### config.mk
export PLATFORM = asap7
export DESIGN_NAME = wu_fetch_sequencer
export DESIGN_NICKNAME = d
export VERILOG_FILES = /design/src/rtl/wu_fetch_sequencer.sv
export SDC_FILE = /design/constraint.sdc
export NUM_CORES = 1
export LEC_CHECK = 0
export ABC_AREA = 1
export CAP_MARGIN = 20
export CORE_UTILIZATION = 60
export CORNER = BC
export CTS_CLUSTER_SIZE = 12
export DETAILED_ROUTE_END_ITERATION = 8
export DONT_BUFFER_PORTS = 1
export PLACE_DENSITY = 0.78
export RECOVER_POWER = 25
export SYNTH_ARGS = -nofsm -noshare
export SYNTH_HDL_FRONTEND = slang
export SYNTH_SLANG_ARGS = --single-unit
### constraint.sdc
# times in ps, capacitances in fF
create_clock -name clk -period 470 [get_ports clk]
set_clock_uncertainty 20 [all_clocks]
set_input_delay 70.5 -clock clk [delete_from_list [all_inputs] [get_ports clk]]
set_output_delay 70.5 -clock clk [all_outputs]
set_load 1 [all_outputs]
### src/rtl/wu_fetch_sequencer.sv
// Work-Unit fetch sequencer: credit-limited reads of WU memory into a small
// descriptor FIFO, end-of-WU detection, over-fetch discard and completion.
//
// state   | meaning
// --------+------------------------------------------------------------
// S_IDLE  | waiting for start; stale memory returns are ignored
// S_FETCH | issuing reads while FIFO occupancy + outstanding < depth
// S_DRAIN | no reads; waiting for outstanding returns and FIFO to empty
// S_DONE  | one-cycle completion pulse, then back to idle
module wu_fetch_sequencer #(
    parameter int ADDR_W     = 10,
    parameter int DATA_W     = 32,
    parameter int FIFO_DEPTH = 4
) (
    input  logic              clk,
    input  logic              reset_poweron,
    input  logic              mcntl__wusq__start,
    input  logic [ADDR_W-1:0] mcntl__wusq__start_addr,
    input  logic              mcntl__wusq__abort,
    output logic              wusq__mcntl__busy,
    output logic              wusq__mcntl__done,
    output logic              wusq__wum__read,
    output logic [ADDR_W-1:0] wusq__wum__addr,
    input  logic              wum__wusq__valid,
    input  logic [DATA_W-1:0] wum__wusq__data,
    output logic              wusq__dec__valid,
    output logic [DATA_W-1:0] wusq__dec__data,
    input  logic              dec__wusq__ready
);

    localparam int PTR_W = $clog2(FIFO_DEPTH);
    localparam int CNT_W = PTR_W + 1;
    localparam logic [CNT_W-1:0] DEPTH_C = CNT_W'(FIFO_DEPTH);

    typedef enum logic [1:0] {
        S_IDLE  = 2'd0,
        S_FETCH = 2'd1,
        S_DRAIN = 2'd2,
        S_DONE  = 2'd3
    } state_t;

    state_t              r_state;
    state_t              w_state_nxt;
    logic                r_discard;
    logic                w_discard_nxt;
    logic [ADDR_W-1:0]   r_addr_cnt;
    logic [CNT_W-1:0]    r_out;
    logic [CNT_W-1:0]    r_occ;
    logic [CNT_W-1:0]    w_out_nxt;
    logic [CNT_W-1:0]    w_occ_nxt;
    logic [CNT_W-1:0]    w_credit;
    logic                r_busy;
    logic                r_done;
    logic                r_read;
    logic [ADDR_W-1:0]   r_addr;
    logic [DATA_W-1:0]   r_fifo [FIFO_DEPTH];
    logic [PTR_W-1:0]    r_wr_ptr;
    logic [PTR_W-1:0]    r_rd_ptr;

    logic                w_active;
    logic                w_start;
    logic                w_abort;
    logic                w_ret;
    logic                w_wr;
    logic                w_wr_last;
    logic                w_pop;
    logic                w_issue;
    logic [ADDR_W-1:0]   w_issue_addr;
    logic                w_drain_done;

    assign w_active  = (r_state == S_FETCH) || (r_state == S_DRAIN);
    assign w_start   = mcntl__wusq__start && (r_state == S_IDLE);
    assign w_abort   = mcntl__wusq__abort && w_active;
    assign w_ret     = wum__wusq__valid && w_active;
    assign w_wr      = w_ret && !r_discard && !w_abort;
    assign w_wr_last = w_wr && wum__wusq__data[DATA_W-1];
    assign w_pop     = wusq__dec__valid && dec__wusq__ready;
    // A pop this cycle frees a slot before any new read's data can arrive.
    assign w_credit  = r_occ + r_out - {{PTR_W{1'b0}}, w_pop};

    always_comb begin
        w_issue      = 1'b0;
        w_issue_addr = r_addr_cnt;
        if (w_start) begin
            w_issue      = 1'b1;
            w_issue_addr = mcntl__wusq__start_addr;
        end else if ((r_state == S_FETCH) && !w_abort && (w_credit < DEPTH_C)) begin
            w_issue = 1'b1;
        end
    end

    always_comb begin
        w_occ_nxt = r_occ + {{PTR_W{1'b0}}, w_wr} - {{PTR_W{1'b0}}, w_pop};
        if (w_abort) begin
            w_occ_nxt = '0;
        end
        w_out_nxt = r_out + {{PTR_W{1'b0}}, w_issue} - {{PTR_W{1'b0}}, w_ret};
        if (r_state == S_IDLE) begin
            w_out_nxt = {{PTR_W{1'b0}}, w_issue};
        end
    end

    assign w_drain_done = (w_out_nxt == '0) && (w_occ_nxt == '0);

    always_comb begin
        w_state_nxt   = r_state;
        w_discard_nxt = r_discard;
        case (r_state)
            S_IDLE: begin
                if (w_start) begin
                    w_state_nxt   = S_FETCH;
                    w_discard_nxt = 1'b0;
                end
            end
            S_FETCH: begin
                if (w_abort) begin
                    w_discard_nxt = 1'b1;
                    // Nothing in flight: the drain is already complete.
                    w_state_nxt   = w_drain_done ? S_DONE : S_DRAIN;
                end else if (w_wr_last) begin
                    w_discard_nxt = 1'b1;
                    w_state_nxt   = S_DRAIN;
                end
            end
            S_DRAIN: begin
                if (w_abort) begin
                    w_discard_nxt = 1'b1;
                end
                if (w_drain_done) begin
                    w_state_nxt = S_DONE;
                end
            end
            S_DONE: begin
                w_state_nxt = S_IDLE;
            end
            default: begin
                w_state_nxt = S_IDLE;
            end
        endcase
    end

    always_ff @(posedge clk or posedge reset_poweron) begin
        if (reset_poweron) begin
            r_state    <= S_IDLE;
            r_discard  <= 1'b0;
            r_addr_cnt <= '0;
            r_out      <= '0;
            r_occ      <= '0;
            r_busy     <= 1'b0;
            r_done     <= 1'b0;
            r_read     <= 1'b0;
            r_addr     <= '0;
        end else begin
            r_state   <= w_state_nxt;
            r_discard <= w_discard_nxt;
            r_out     <= w_out_nxt;
            r_occ     <= w_occ_nxt;
            r_busy    <= (w_state_nxt == S_FETCH) || (w_state_nxt == S_DRAIN);
            r_done    <= (w_state_nxt == S_DONE);
            r_read    <= w_issue;
            if (w_issue) begin
                r_addr     <= w_issue_addr;
                r_addr_cnt <= w_issue_addr + ADDR_W'(1);
            end
        end
    end

    always_ff @(posedge clk or posedge reset_poweron) begin
        if (reset_poweron) begin
            r_wr_ptr <= '0;
            r_rd_ptr <= '0;
            for (int i = 0; i < FIFO_DEPTH; i++) begin
                r_fifo[i] <= '0;
            end
        end else begin
            // Credit accounting must make a write into a full FIFO impossible.
            assert (!(w_wr && !w_pop && (r_occ == DEPTH_C)));
            if (w_abort) begin
                r_wr_ptr <= '0;
                r_rd_ptr <= '0;
            end else begin
                if (w_wr) begin
                    r_fifo[r_wr_ptr] <= wum__wusq__data;
                    r_wr_ptr         <= r_wr_ptr + PTR_W'(1);
                end
                if (w_pop) begin
                    r_rd_ptr <= r_rd_ptr + PTR_W'(1);
                end
            end
        end
    end

    assign wusq__mcntl__busy = r_busy;
    assign wusq__mcntl__done = r_done;
    assign wusq__wum__read   = r_read;
    assign wusq__wum__addr   = r_addr;
    assign wusq__dec__valid  = (r_occ != '0);
    assign wusq__dec__data   = r_fifo[r_rd_ptr];

endmodule

### asap7_excerpts/config.mk
# From asap7/config.mk (excerpt)
# The design's config.mk overrides what is set with ?=.
export DONT_USE_CELLS          = *x1p*_ASAP7* *xp*_ASAP7*
export DONT_USE_CELLS          += SDF* ICG*
export IO_PLACER_H             ?= M4
export IO_PLACER_V             ?= M5
export MIN_ROUTING_LAYER       ?= M2
export MIN_CLK_ROUTING_LAYER   ?= M4
export MAX_ROUTING_LAYER       ?= M7
### asap7_excerpts/tech.lef
# From asap7/lef/asap7_tech_1x_201209.lef (excerpt)
LAYER M2
  TYPE ROUTING ;
  DIRECTION HORIZONTAL ;
  WIDTH 0.018 ;
  PITCH 0.045 0.036 ;
END M2
LAYER M3
  TYPE ROUTING ;
  DIRECTION VERTICAL ;
  PITCH 0.036 ;
  WIDTH 0.018 ;
END M3
LAYER M4
  TYPE ROUTING ;
  DIRECTION HORIZONTAL ;
  PITCH 0.048 ;
  WIDTH 0.024 ;
END M4
LAYER M5
  TYPE ROUTING ;
  DIRECTION VERTICAL ;
  PITCH 0.048 ;
  WIDTH 0.024 ;
END M5
LAYER M6
  TYPE ROUTING ;
  DIRECTION HORIZONTAL ;
  PITCH 0.064 ;
  WIDTH 0.032 ;
END M6
LAYER M7
  TYPE ROUTING ;
  DIRECTION VERTICAL ;
  PITCH 0.064 ;
  WIDTH 0.032 ;
  TYPE ROUTING ;
  DIRECTION VERTICAL ;
END M7
# From asap7/lef/asap7sc7p5t_28_R_1x_220121a.lef (excerpt)
SITE asap7sc7p5t
  CLASS CORE ;
  SIZE 0.054 BY 0.270 ;
END asap7sc7p5t
### asap7_excerpts/setRC.tcl
# From asap7/setRC.tcl (excerpt)
# Resistance in kohm and capacitance in fF, per um of wire. Final timing uses extracted values instead.
set_layer_rc -layer M2 -resistance 4.62311E-02 -capacitance 1.84542E-01
set_layer_rc -layer M3 -resistance 3.63251E-02 -capacitance 1.53955E-01
set_layer_rc -layer M4 -resistance 2.03083E-02 -capacitance 1.89434E-01
set_layer_rc -layer M5 -resistance 1.93005E-02 -capacitance 1.71593E-01
set_layer_rc -layer M6 -resistance 1.18619E-02 -capacitance 1.76146E-01
set_layer_rc -layer M7 -resistance 1.25311E-02 -capacitance 1.47030E-01
set_wire_rc -signal -resistance 3.23151E-02 -capacitance 1.73323E-01
set_wire_rc -clock -resistance 5.13971E-02 -capacitance 1.44549E-01
### asap7_excerpts/cells.lib
/* An excerpt, not the whole library; the values are those that the flow read. It holds, for a
   selection of cell families, the type with the most total area after synthesis. It also covers
   part of the worst setup path after synthesis. Some of that path's arcs have their delay table,
   with only the index points near the path's slews and loads. Of an arc's conditions, only those
   that set its delay on the path are kept. The other tables are samples, cut to their first index
   points. Units and nominal conditions, the same in each file, are given once. Other cells,
   attributes and tables are omitted. */
/* asap7/lib/NLDM/asap7sc7p5t_AO_RVT_FF_nldm_211120.lib.gz */
library (asap7sc7p5t_AO_RVT_FF_nldm_211120) {
  delay_model : table_lookup;
  capacitive_load_unit (1,ff);
  leakage_power_unit : "1pW";
  time_unit : "1ps";
  voltage_unit : "1V";
  nom_temperature : 0;
  nom_voltage : 0.77;
  operating_conditions (PVT_0P77V_0C) {
    process : 1;
    temperature : 0;
    voltage : 0.77;
  }
  lu_table_template (delay_template_7x7_x1) {
    variable_1 : input_net_transition;
    variable_2 : total_output_net_capacitance;
  }
  power_lut_template (power_template_7x7_x1) {
    variable_1 : input_transition_time;
    variable_2 : total_output_net_capacitance;
  }
  cell (AO21x1_ASAP7_75t_R) {
    area : 0.08748;
    leakage_power () {
      value : 82.0151;
    }
    pin (Y) {
      direction : output;
      function : "(A1 * A2) + (B)";
      max_capacitance : 46.08;
      internal_power () {
        related_pin : "B";
        when : "(!A1 * !A2)";
        rise_power (power_template_7x7_x1) {
          index_1 ("5, 10, 20");
          index_2 ("0.72, 1.44");
          values ( \
            "0.124563, 0.130423", \
            "0.118582, 0.123404", \
            "0.11508, 0.119451" \
          );
        }
      }
    }
    pin (A1) {
      direction : input;
      capacitance : 0.620008;
    }
    pin (A2) {
      direction : input;
      capacitance : 0.634173;
    }
    pin (B) {
      direction : input;
      capacitance : 0.634463;
    }
  }
  cell (AOI21x1_ASAP7_75t_R) {
    area : 0.11664;
    pin (Y) {
      direction : output;
      function : "(!A1 * !B) + (!A2 * !B)";
      max_capacitance : 23.04;
      timing () {
        related_pin : "B";
        timing_sense : negative_unate;
        timing_type : combinational;
        when : "(A1 * !A2)";
        cell_fall (delay_template_7x7_x1) {
          index_1 ("20, 40");
          index_2 ("2.88, 5.76, 11.52, 23.04");
          values ( \
            "13.6661, 19.081, 29.1646, 49.1058", \
            "17.6704, 24.6527, 35.6503, 55.5246" \
          );
        }
      }
    }
    pin (A1) {
      direction : input;
      capacitance : 1.23979;
    }
    pin (A2) {
      direction : input;
      capacitance : 1.08977;
    }
    pin (B) {
      direction : input;
      capacitance : 1.24162;
    }
  }
}
/* asap7/lib/NLDM/asap7sc7p5t_INVBUF_RVT_FF_nldm_220122.lib.gz */
library (asap7sc7p5t_INVBUF_RVT_FF_nldm_211120) {
  lu_table_template (delay_template_7x7_x1) {
    variable_1 : input_net_transition;
    variable_2 : total_output_net_capacitance;
  }
  cell (BUFx2_ASAP7_75t_R) {
    area : 0.0729;
    pin (Y) {
      direction : output;
      function : "A";
      max_capacitance : 92.16;
      timing () {
        related_pin : "A";
        timing_sense : positive_unate;
        timing_type : combinational;
        cell_rise (delay_template_7x7_x1) {
          index_1 ("10, 20");
          index_2 ("5.76, 11.52, 23.04");
          values ( \
            "20.7855, 28.5441, 43.7948", \
            "23.4934, 31.2509, 46.5124" \
          );
        }
      }
    }
    pin (A) {
      direction : input;
      capacitance : 0.577042;
    }
  }
  cell (INVx1_ASAP7_75t_R) {
    area : 0.04374;
    pin (Y) {
      direction : output;
      function : "!A";
      max_capacitance : 46.08;
      timing () {
        related_pin : "A";
        timing_sense : negative_unate;
        timing_type : combinational;
        cell_fall (delay_template_7x7_x1) {
          index_1 ("5, 10, 20");
          index_2 ("1.44, 2.88");
          values ( \
            "6.37879, 9.72935", \
            "7.93671, 11.3697", \
            "10.1602, 14.3589" \
          );
        }
      }
    }
    pin (A) {
      direction : input;
      capacitance : 0.683716;
    }
  }
}
/* asap7/lib/NLDM/asap7sc7p5t_OA_RVT_FF_nldm_211120.lib.gz */
library (asap7sc7p5t_OA_RVT_FF_nldm_211120) {
  lu_table_template (delay_template_7x7_x1) {
    variable_1 : input_net_transition;
    variable_2 : total_output_net_capacitance;
  }
  cell (OA21x2_ASAP7_75t_R) {
    area : 0.10206;
    leakage_power () {
      value : 118.393;
    }
    pin (Y) {
      direction : output;
      function : "(A1 * B) + (A2 * B)";
      max_capacitance : 92.16;
      timing () {
        related_pin : "B";
        timing_sense : positive_unate;
        timing_type : combinational;
        when : "(A1 * !A2)";
        cell_rise (delay_template_7x7_x1) {
          index_1 ("10, 20");
          index_2 ("1.44, 2.88, 5.76");
          values ( \
            "17.1387, 19.688, 24.067", \
            "18.9316, 21.4773, 25.8598" \
          );
        }
      }
    }
    pin (A1) {
      direction : input;
      capacitance : 0.618357;
    }
    pin (A2) {
      direction : input;
      capacitance : 0.64849;
    }
    pin (B) {
      direction : input;
      capacitance : 0.636321;
    }
  }
}
/* asap7/lib/NLDM/asap7sc7p5t_SIMPLE_RVT_FF_nldm_211120.lib.gz */
library (asap7sc7p5t_SIMPLE_RVT_FF_nldm_250407) {
  lu_table_template (delay_template_7x7) {
    variable_1 : input_net_transition;
    variable_2 : total_output_net_capacitance;
  }
  cell (AND3x1_ASAP7_75t_R) {
    area : 0.08748;
    pin (Y) {
      direction : output;
      function : "(A * B * C)";
      max_capacitance : 46.08;
      timing () {
        related_pin : "C";
        timing_sense : positive_unate;
        timing_type : combinational;
        cell_rise (delay_template_7x7) {
          index_1 ("5, 10");
          index_2 ("0.72, 1.44");
          values ( \
            "17.1344, 19.7394", \
            "17.804, 20.4043" \
          );
        }
      }
    }
    pin (A) {
      direction : input;
      capacitance : 0.653322;
    }
    pin (B) {
      direction : input;
      capacitance : 0.612447;
    }
    pin (C) {
      direction : input;
      capacitance : 0.645417;
    }
  }
  cell (FAx1_ASAP7_75t_R) {
    area : 0.20412;
    pin (CON) {
      direction : output;
      function : "(!A * !B) + (!A * !CI) + (!B * !CI)";
      max_capacitance : 46.08;
      timing () {
        related_pin : "CI";
        timing_sense : negative_unate;
        timing_type : combinational;
        when : "(A * !B)";
        cell_fall (delay_template_7x7) {
          index_1 ("10, 20");
          index_2 ("0.72, 1.44");
          values ( \
            "12.4386, 15.5025", \
            "15.3452, 18.5059" \
          );
        }
      }
    }
    pin (SN) {
      direction : output;
      function : "(A * B * !CI) + (A * !B * CI) + (!A * B * CI) + (!A * !B * !CI)";
      max_capacitance : 46.08;
    }
    pin (A) {
      direction : input;
      capacitance : 2.04328;
    }
    pin (B) {
      direction : input;
      capacitance : 2.24198;
    }
    pin (CI) {
      direction : input;
      capacitance : 1.65129;
    }
  }
  cell (NAND2x1_ASAP7_75t_R) {
    area : 0.08748;
    cell_leakage_power : 73.0228;
    leakage_power () {
      value : 73.0228;
    }
    pin (Y) {
      direction : output;
      function : "(!A) + (!B)";
      max_capacitance : 46.08;
    }
    pin (A) {
      direction : input;
      capacitance : 1.07898;
    }
    pin (B) {
      direction : input;
      capacitance : 1.08055;
    }
  }
  cell (NOR2x1_ASAP7_75t_R) {
    area : 0.08748;
    cell_leakage_power : 45.8729;
    leakage_power () {
      value : 45.8729;
    }
    pin (Y) {
      direction : output;
      function : "(!A * !B)";
      max_capacitance : 46.08;
    }
    pin (A) {
      direction : input;
      capacitance : 1.08944;
    }
    pin (B) {
      direction : input;
      capacitance : 1.10419;
    }
  }
}
/* asap7/lib/NLDM/asap7sc7p5t_SEQ_RVT_FF_nldm_220123.lib */
library (asap7sc7p5t_SEQ_RVT_FF_nldm_220123) {
  power_lut_template (passive_power_template_7x1) {
    variable_1 : input_transition_time;
  }
  cell (DFFASRHQNx1_ASAP7_75t_R) {
    area : 0.37908;
    leakage_power () {
      value : 190.671;
    }
    pin (QN) {
      direction : output;
      function : "IQN";
      max_capacitance : 46.08;
    }
    pin (CLK) {
      direction : input;
      capacitance : 0.503152;
      internal_power () {
        when : "(!D * !RESETN * !SETN * !QN)";
        rise_power (passive_power_template_7x1) {
          index_1 ("5, 10, 20");
          values ( \
            "0.3345, 0.32966, 0.324972" \
          );
        }
      }
    }
    pin (D) {
      direction : input;
      capacitance : 0.623429;
    }
    pin (RESETN) {
      direction : input;
      capacitance : 0.802909;
    }
    pin (SETN) {
      direction : input;
      capacitance : 1.16446;
    }
    ff (IQN,IQNN) {
      clear : "!SETN";
      clocked_on : "CLK";
      next_state : "!D";
      preset : "!RESETN";
    }
  }
}
# Yosys cells after proc, flatten, opt, wreduce, memory -nomap -nowiden
# Index checks and enable logic that the tools add are counted.
# totals
register_bits	164
latch_bits	0
ramBits	0
rom_bits	0
inputBits	48
output_inout_bits	46
wordCells	90
memories	0
# op_classes
addsub	9
mul	0
div	0
magnitude_cmp	4
n_eq_ne	9
shifts	0
muxes	26
bitwise_logic	3
n_reduce_logical	24
# op_table
cell	n
$bwmux W128	1
$mux W32	3
$bmux W32 S2	1
$demux W32 S2	1
$mux W2	8
$logic_and A1 B1 Y1	11
$add A10 B1 Y10 const B	1
$mux W10	1
$sub A3 B1 Y3	3
$eq A2 B2 Y1 const B	4
$pmux W2 S4	1
$mux W1	7
$add A3 B1 Y3	2
$ge A3 B3 Y1 const B	2
$logic_not A3 Y1	2
$mux W3	2
$not A2 Y3	2
$reduce_bool A3 Y1	2
$add A2 B1 Y2 const B	2
$eq A2 B1 Y1 const B	2
$ne A2 B2 Y1 const B	2
$reduce_and A4 Y1	1
$reduce_bool A2 Y1	2
$add A3 B3 Y3	1
other kinds (9)	11

# Longest topological paths before layout
# depth
word_depth	18
depth_mapped	18
depth_no_buf	18

# Worst setup path before layout
# Ideal clock, no wire load.
# synth_timing
kind	input to register
startpoint	input port mcntl__wusq__start
endpoint	register r_busy (netlist: wusq__mcntl__busy)
setup_time_ps	14.9
t_arrival_ps	316.3
required_ps	435.1
slack_ps	118.7
path_stages	16
n_path_buf	2
path_cell_list	AND3x1 > BUFx6f > BUFx2 > AOI21x1 > AND2x4 > OAI21x1 > FAx1 > XOR2x2 > INVx1 > AOI21x1 > OA21x2 > NOR2x1 > AND3x1 > OAI21x1 > OAI21x1 > NAND2x1
# synth_via
elab_chain_len	12
elab_cells_between_ends	15
cone_classes	2 x add/sub; 2 x eq/ne; 7 x mux; 4 x reduce/logical
# synth_rtl
item	line	rtl
from (decl)	17	input logic mcntl__wusq__start,
$logic_and A1 B1 Y1 (*)	72	assign w_start = mcntl__wusq__start && (r_state == S_IDLE);
$mux W1 (*)	84	if (w_start) begin
$add A3 B1 Y3 (*)	97	w_out_nxt = r_out + {{PTR_W{1'b0}}, w_issue} - {{PTR_W{1'b0}}, w_ret};
$sub A3 B1 Y3 (*)	97	
$mux W3 (*)	98	if (r_state == S_IDLE) begin
via w_out_nxt[2]	49	logic [CNT_W-1:0] w_out_nxt;
$logic_not A3 Y1 (*)	103	assign w_drain_done = (w_out_nxt == '0) && (w_occ_nxt == '0);
$logic_and A1 B1 Y1 (*)	103	
$mux W1	119	w_state_nxt = w_drain_done ? S_DONE : S_DRAIN;
$mux W2	116	if (w_abort) begin
$pmux W2 S4 (*)	108	case (r_state)
$eq A2 B1 Y1 or $eq A2 B2 Y1 (tied branches)	158	r_busy <= (w_state_nxt == S_FETCH) || (w_state_nxt == S_DRAIN);
$logic_or A1 B1 Y1 (*)	158	
to (signal assigned)	158	
to (decl)	52	logic r_busy;
# Mark *: on every way through the listed nets, which the timed path passes. The rest lies on a longest branch.
# A chain may end at the register's enable or synchronous reset.

# Worst setup path after layout
# layout_timing
startpoint	register r_occ[1]
endpoint	register r_state[0]
# layout_via
elab_chain_len	15
elab_cells_between_ends	21
cone_classes	6 x add/sub; 1 x order compare; 8 x mux; 6 x reduce/logical
# layout_rtl
item	line	rtl
from (decl)	48	logic [CNT_W-1:0] r_occ;
from (signal assigned)	157	r_occ <= w_occ_nxt;
branches (longest 2 deep; another with $add A3 B3 Y3)	n/a	
$sub A3 B1 Y3 (*)	79	assign w_credit = r_occ + r_out - {{PTR_W{1'b0}}, w_pop};
$lt A3 B3 Y1 (*)	87	end else if ((r_state == S_FETCH) && !w_abort && (w_credit < DEPTH_C)) begin
$logic_and A1 B1 Y1 (*)	87	
$mux W1 (*)	87	
$mux W1 (*)	84	
$add A3 B1 Y3 (*)	97	
$sub A3 B1 Y3 (*)	97	
$mux W3 (*)	98	
via w_out_nxt[2]	49	
$logic_not A3 Y1 (*)	103	
$logic_and A1 B1 Y1 (*)	103	
$mux W1	119	
$mux W2	116	
$pmux W2 S4 (*)	108	
via w_state_nxt[0]	43	state_t w_state_nxt;
to (signal assigned)	154	r_state <= w_state_nxt;
to (decl)	42	state_t r_state;
# Mark *: on every way through the listed nets, which the timed path passes.

# Use of the excerpt's cells after synthesis
# synth_cell_usage
lib_cell	n	area_um2
DFFASRHQNx1	164	62.169
AO21x1	217	18.983
NAND2x1	111	9.710
OA21x2	77	7.859
NOR2x1	88	7.698
BUFx2	44	3.208
INVx1	39	1.706
AOI21x1	9	1.050
AND3x1	10	0.875
FAx1	2	0.408
types not in the excerpt (20)	64	7.450
total	825	121.116

# Cell delays on the worst setup path before layout
# Ideal clock, no wire load.
# synth_launch
kind	input to register
port_arrival_ps	70.5
# synth_path_arcs
lib_cell	pins	edge_in_out	in_slew_ps	load_fF	arc_delay_ps
AND3x1	C -> Y	rise -> rise	0.0	1.33	18.7
BUFx6f	A -> Y	rise -> rise	13.2	7.99	16.4
BUFx2	A -> Y	rise -> rise	11.5	8.39	24.7
AOI21x1	B -> Y	rise -> fall	27.7	6.79	23.1
AND2x4	A -> Y	fall -> fall	36.2	4.75	24.9
OAI21x1	A2 -> Y	fall -> rise	10.2	1.65	11.3
FAx1	CI -> CON	rise -> fall	19.0	1.08	16.6
XOR2x2	B -> Y	fall -> rise	22.5	0.68	27.5
INVx1	A -> Y	rise -> fall	7.1	1.74	7.7
AOI21x1	A2 -> Y	fall -> rise	10.4	0.64	8.6
OA21x2	B -> Y	rise -> rise	11.7	1.68	17.9
NOR2x1	A -> Y	rise -> fall	9.8	0.65	8.2
AND3x1	A -> Y	fall -> fall	8.5	1.38	13.1
OAI21x1	B -> Y	fall -> rise	9.2	3.53	9.9
OAI21x1	A1 -> Y	rise -> fall	26.7	1.08	9.1
NAND2x1	B -> Y	fall -> rise	12.7	0.62	8.1
# synth_path_end
t_arrival_ps	316.3
required_ps	435.1
slack_ps	118.7

==> reports/qor.yml <==
min_period_ps: 345
dr.pass1.iters: 4
gp_congestion: 0.535
finalNetCount: 1049
leakage_nw: 70.2
max_stage_delay_ps: 56
io_buffer_count: 0
crit_buf_inv: 1
layout_commonest_cell: "AO21x1"
fin_setup_tns_ps: 0
crit_path_cell_trace: "NAND2x1 -> OAI21x1 -> OAI21x1 -> XOR2x1 -> AOI21x1 -> AND2x4 -> OAI21x1 -> FAx1 -> XOR2x2 -> INVx1 -> OA21x2 -> NOR2x1 -> AND3x1 -> OAI21x1 -> OAI21x1"
slew_violations: 0
die_w_um: 16.2
cts_htree_levels: 4
yosysSeqAreaShare_pct: 51.3
coreArea_um2: 199
crit_family: "compound AO/OA/AOI/OAI gates"
max_freq_ghz: 2.90
crit_path_max_fanout: 5
end_kind: "register"
cp.required_ps: 497
min_path_cells: 2
start_util_pct: 61.0
synthArstFlopShare_pct: 100
fillers: 1043
vdd_drop_max_mv: 5.33
drive_above_1_share_pct: 19.4
overflow: 0
worstMarginPinSlew_ps: 189
cts_root_buf: "BUFx4"
syn_inst: 825
status: "complete, no violations"
slowest_stage: "DFFASRHQNx1"
hold_viol: 0
cts_resized: 0
hold_ws_ps: 3.66
clkSlewWorstSetupHoldPaths_ps: 14
arrival_ps: 372
ys.flop_type: "DFFASRHQNx1"
r2r_cells: 15
slew_headroom_pct: 40.9
wl_per_cell_um: 1.91
grt_pass1_vias: 7149
ios: 94
cts_sinks: 164
antennaDiodeCount: 0
die-area_um2: 263
grt_first_pass_wirelength_um: 3450
rsz0062_at_grt: "no"
postRouteAntennaNets: 0
grt_usage_pct: 10.0
cts_setup_buffers: 0
hold_buffers: 32
ys_seq_elements: 164
path_class: "register to register"
min_path_type: "primary input to register"
clk_latency_ps: 62
via_count: 7636
clockBufferDepth: 2
die_h_um: 16.2
cts_tree: "built"
synth_cell_type_count: 30
power_density_nw_per_um2: 18100
rows: 52
post-route-drc-count: 0
area_growth_pct: 12.1
drt_iter0_drc: 189
grt_start_max_net_pins: 73
cp_common_cell: "OAI21x1"
syn_area_per_cell_um2: 0.147
dp_hpwl_um: 1290
vias_per_cell: 6.84
setup_violations: 0
cp.depth: 15
routed_wl_um: 2140
synth.yosys.warnings: 1
max_cap_viol_count: 0
critical_path.startpoint_type: "register"
final_cell_mix: "AO21x1 (217), DFFASRHQNx1 (164), TIEHIx1 (164), NAND2x1 (111), NOR2x1 (88)"
syn_area_um2: 121
fin_crit_sh_pct: 73.5
worst_slack_ps: 125
dp_slack_ps: 125
cts_buffers: 17
path summary, 6_finish.rpt:
path / from / slack [ps] / to
hold reg to reg: wusq__wum__addr[0] / 20 / wusq__wum__addr[0]
max in group asynchronous: reset_poweron / 229 / r_fifo[51]
setup / recovery: r_occ[1] / 125 / r_state[0]
hold / removal: wum__wusq__data[25] / 4 / r_fifo[121]
min in group asynchronous: reset_poweron / 36 / r_addr_cnt[0]
setup reg to reg: r_occ[1] / 125 / r_state[0]
cells by family after synthesis:
logic type | synth area share, %
buffers and inverters | 4.92
flip-flops | 51.3
other | 0.0361
AO/OA/AOI/OAI | 24.3
AND/OR/NAND/NOR | 17.6
XOR/XNOR | 1.48
adder cells (fa/ha/maj) | 0.337
cell usage after synthesis (2+ instances only):
cell type / number / area share, %
INVx2: 2 / 0.096
OR2x2: 5 / 0.36
AOI21x1: 9 / 0.87
DFFASRHQNx1: 164 / 51
NOR2x1: 88 / 6.4
BUFx2: 44 / 2.6
INVx1: 39 / 1.4
XOR2x1: 2 / 0.29
BUFx3: 9 / 0.65
AO21x1: 217 / 16
XOR2x2: 9 / 1.2
OAI21x1: 9 / 0.87
AND2x2: 14 / 1.0
NAND2x1: 111 / 8.0
AND3x1: 10 / 0.72
FAx1: 2 / 0.34
OA21x2: 77 / 6.5
OR3x1: 2 / 0.14
layer usage:
layer  routed length [um]  global-route usage, %
M2                    755                   22.5
M6                      0                      0
M7                      0                      0
M5                     72                   3.15
M4                    233                   2.69
M3                   1070                   20.7
power breakdown:
part | internal [W] | leakage (nW) | switching (W) | total (W)
Combinational | 0.000579 | 45.4 | 0.000561 | 0.00114
Sequential | 0.000753 | 20.3 | 0.000120 | 0.000873
Clock | 0.000246 | 4.39 | 0.000206 | 0.000452
Total | 0.00158 | 70.2 | 0.000887 | 0.00246
state kept, by name, indices dropped and copies added, names as in the netlist:
| name | count |
|---|---|
| r_addr_cnt | 10 |
| r_discard | 1 |
| r_fifo | 128 |
| r_occ | 3 |
| r_out | 3 |
| r_rd_ptr | 2 |
| r_state | 2 |
| r_wr_ptr | 2 |
| wusq__mcntl__busy | 1 |
| wusq__mcntl__done | 1 |
| wusq__wum__addr | 10 |
| wusq__wum__read | 1 |
metrics by stage:
| stage | total power, W | util [%] | area, um^2 | std cells |
|---|---|---|---|---|
| final | 0.00246 | 68.4 | 136 | 1116 |
| after global routing | 0.00255 | 68.4 | 136 | 1116 |
| after CTS | 0.00248 | 68.3 | 136 | 1112 |
| after detailed placement | 0.00202 | 64.6 | 128 | 1048 |
| after global placement | 0.00201 | 64.6 | 128 | 1048 |
| after floorplan | 0.00193 | - | 128 | 988 |
layout make-up:
| type | instances | area (um^2) | area share, % |
|---|---|---|---|
| sequential | 164 | 62.2 | 45.8 |
| multi-input combinational | 565 | 53.0 | 39.0 |
| tie | 164 | 7.17 | 5.28 |
| clock buffer | 22 | 3.99 | 2.94 |
| timing repair buffer | 46 | 3.72 | 2.74 |
| tap | 104 | 3.03 | 2.23 |
| inverter | 41 | 1.84 | 1.35 |
| clock inverter | 10 | 0.889 | 0.655 |
Note: power is estimated with default switching activity, not from simulation.
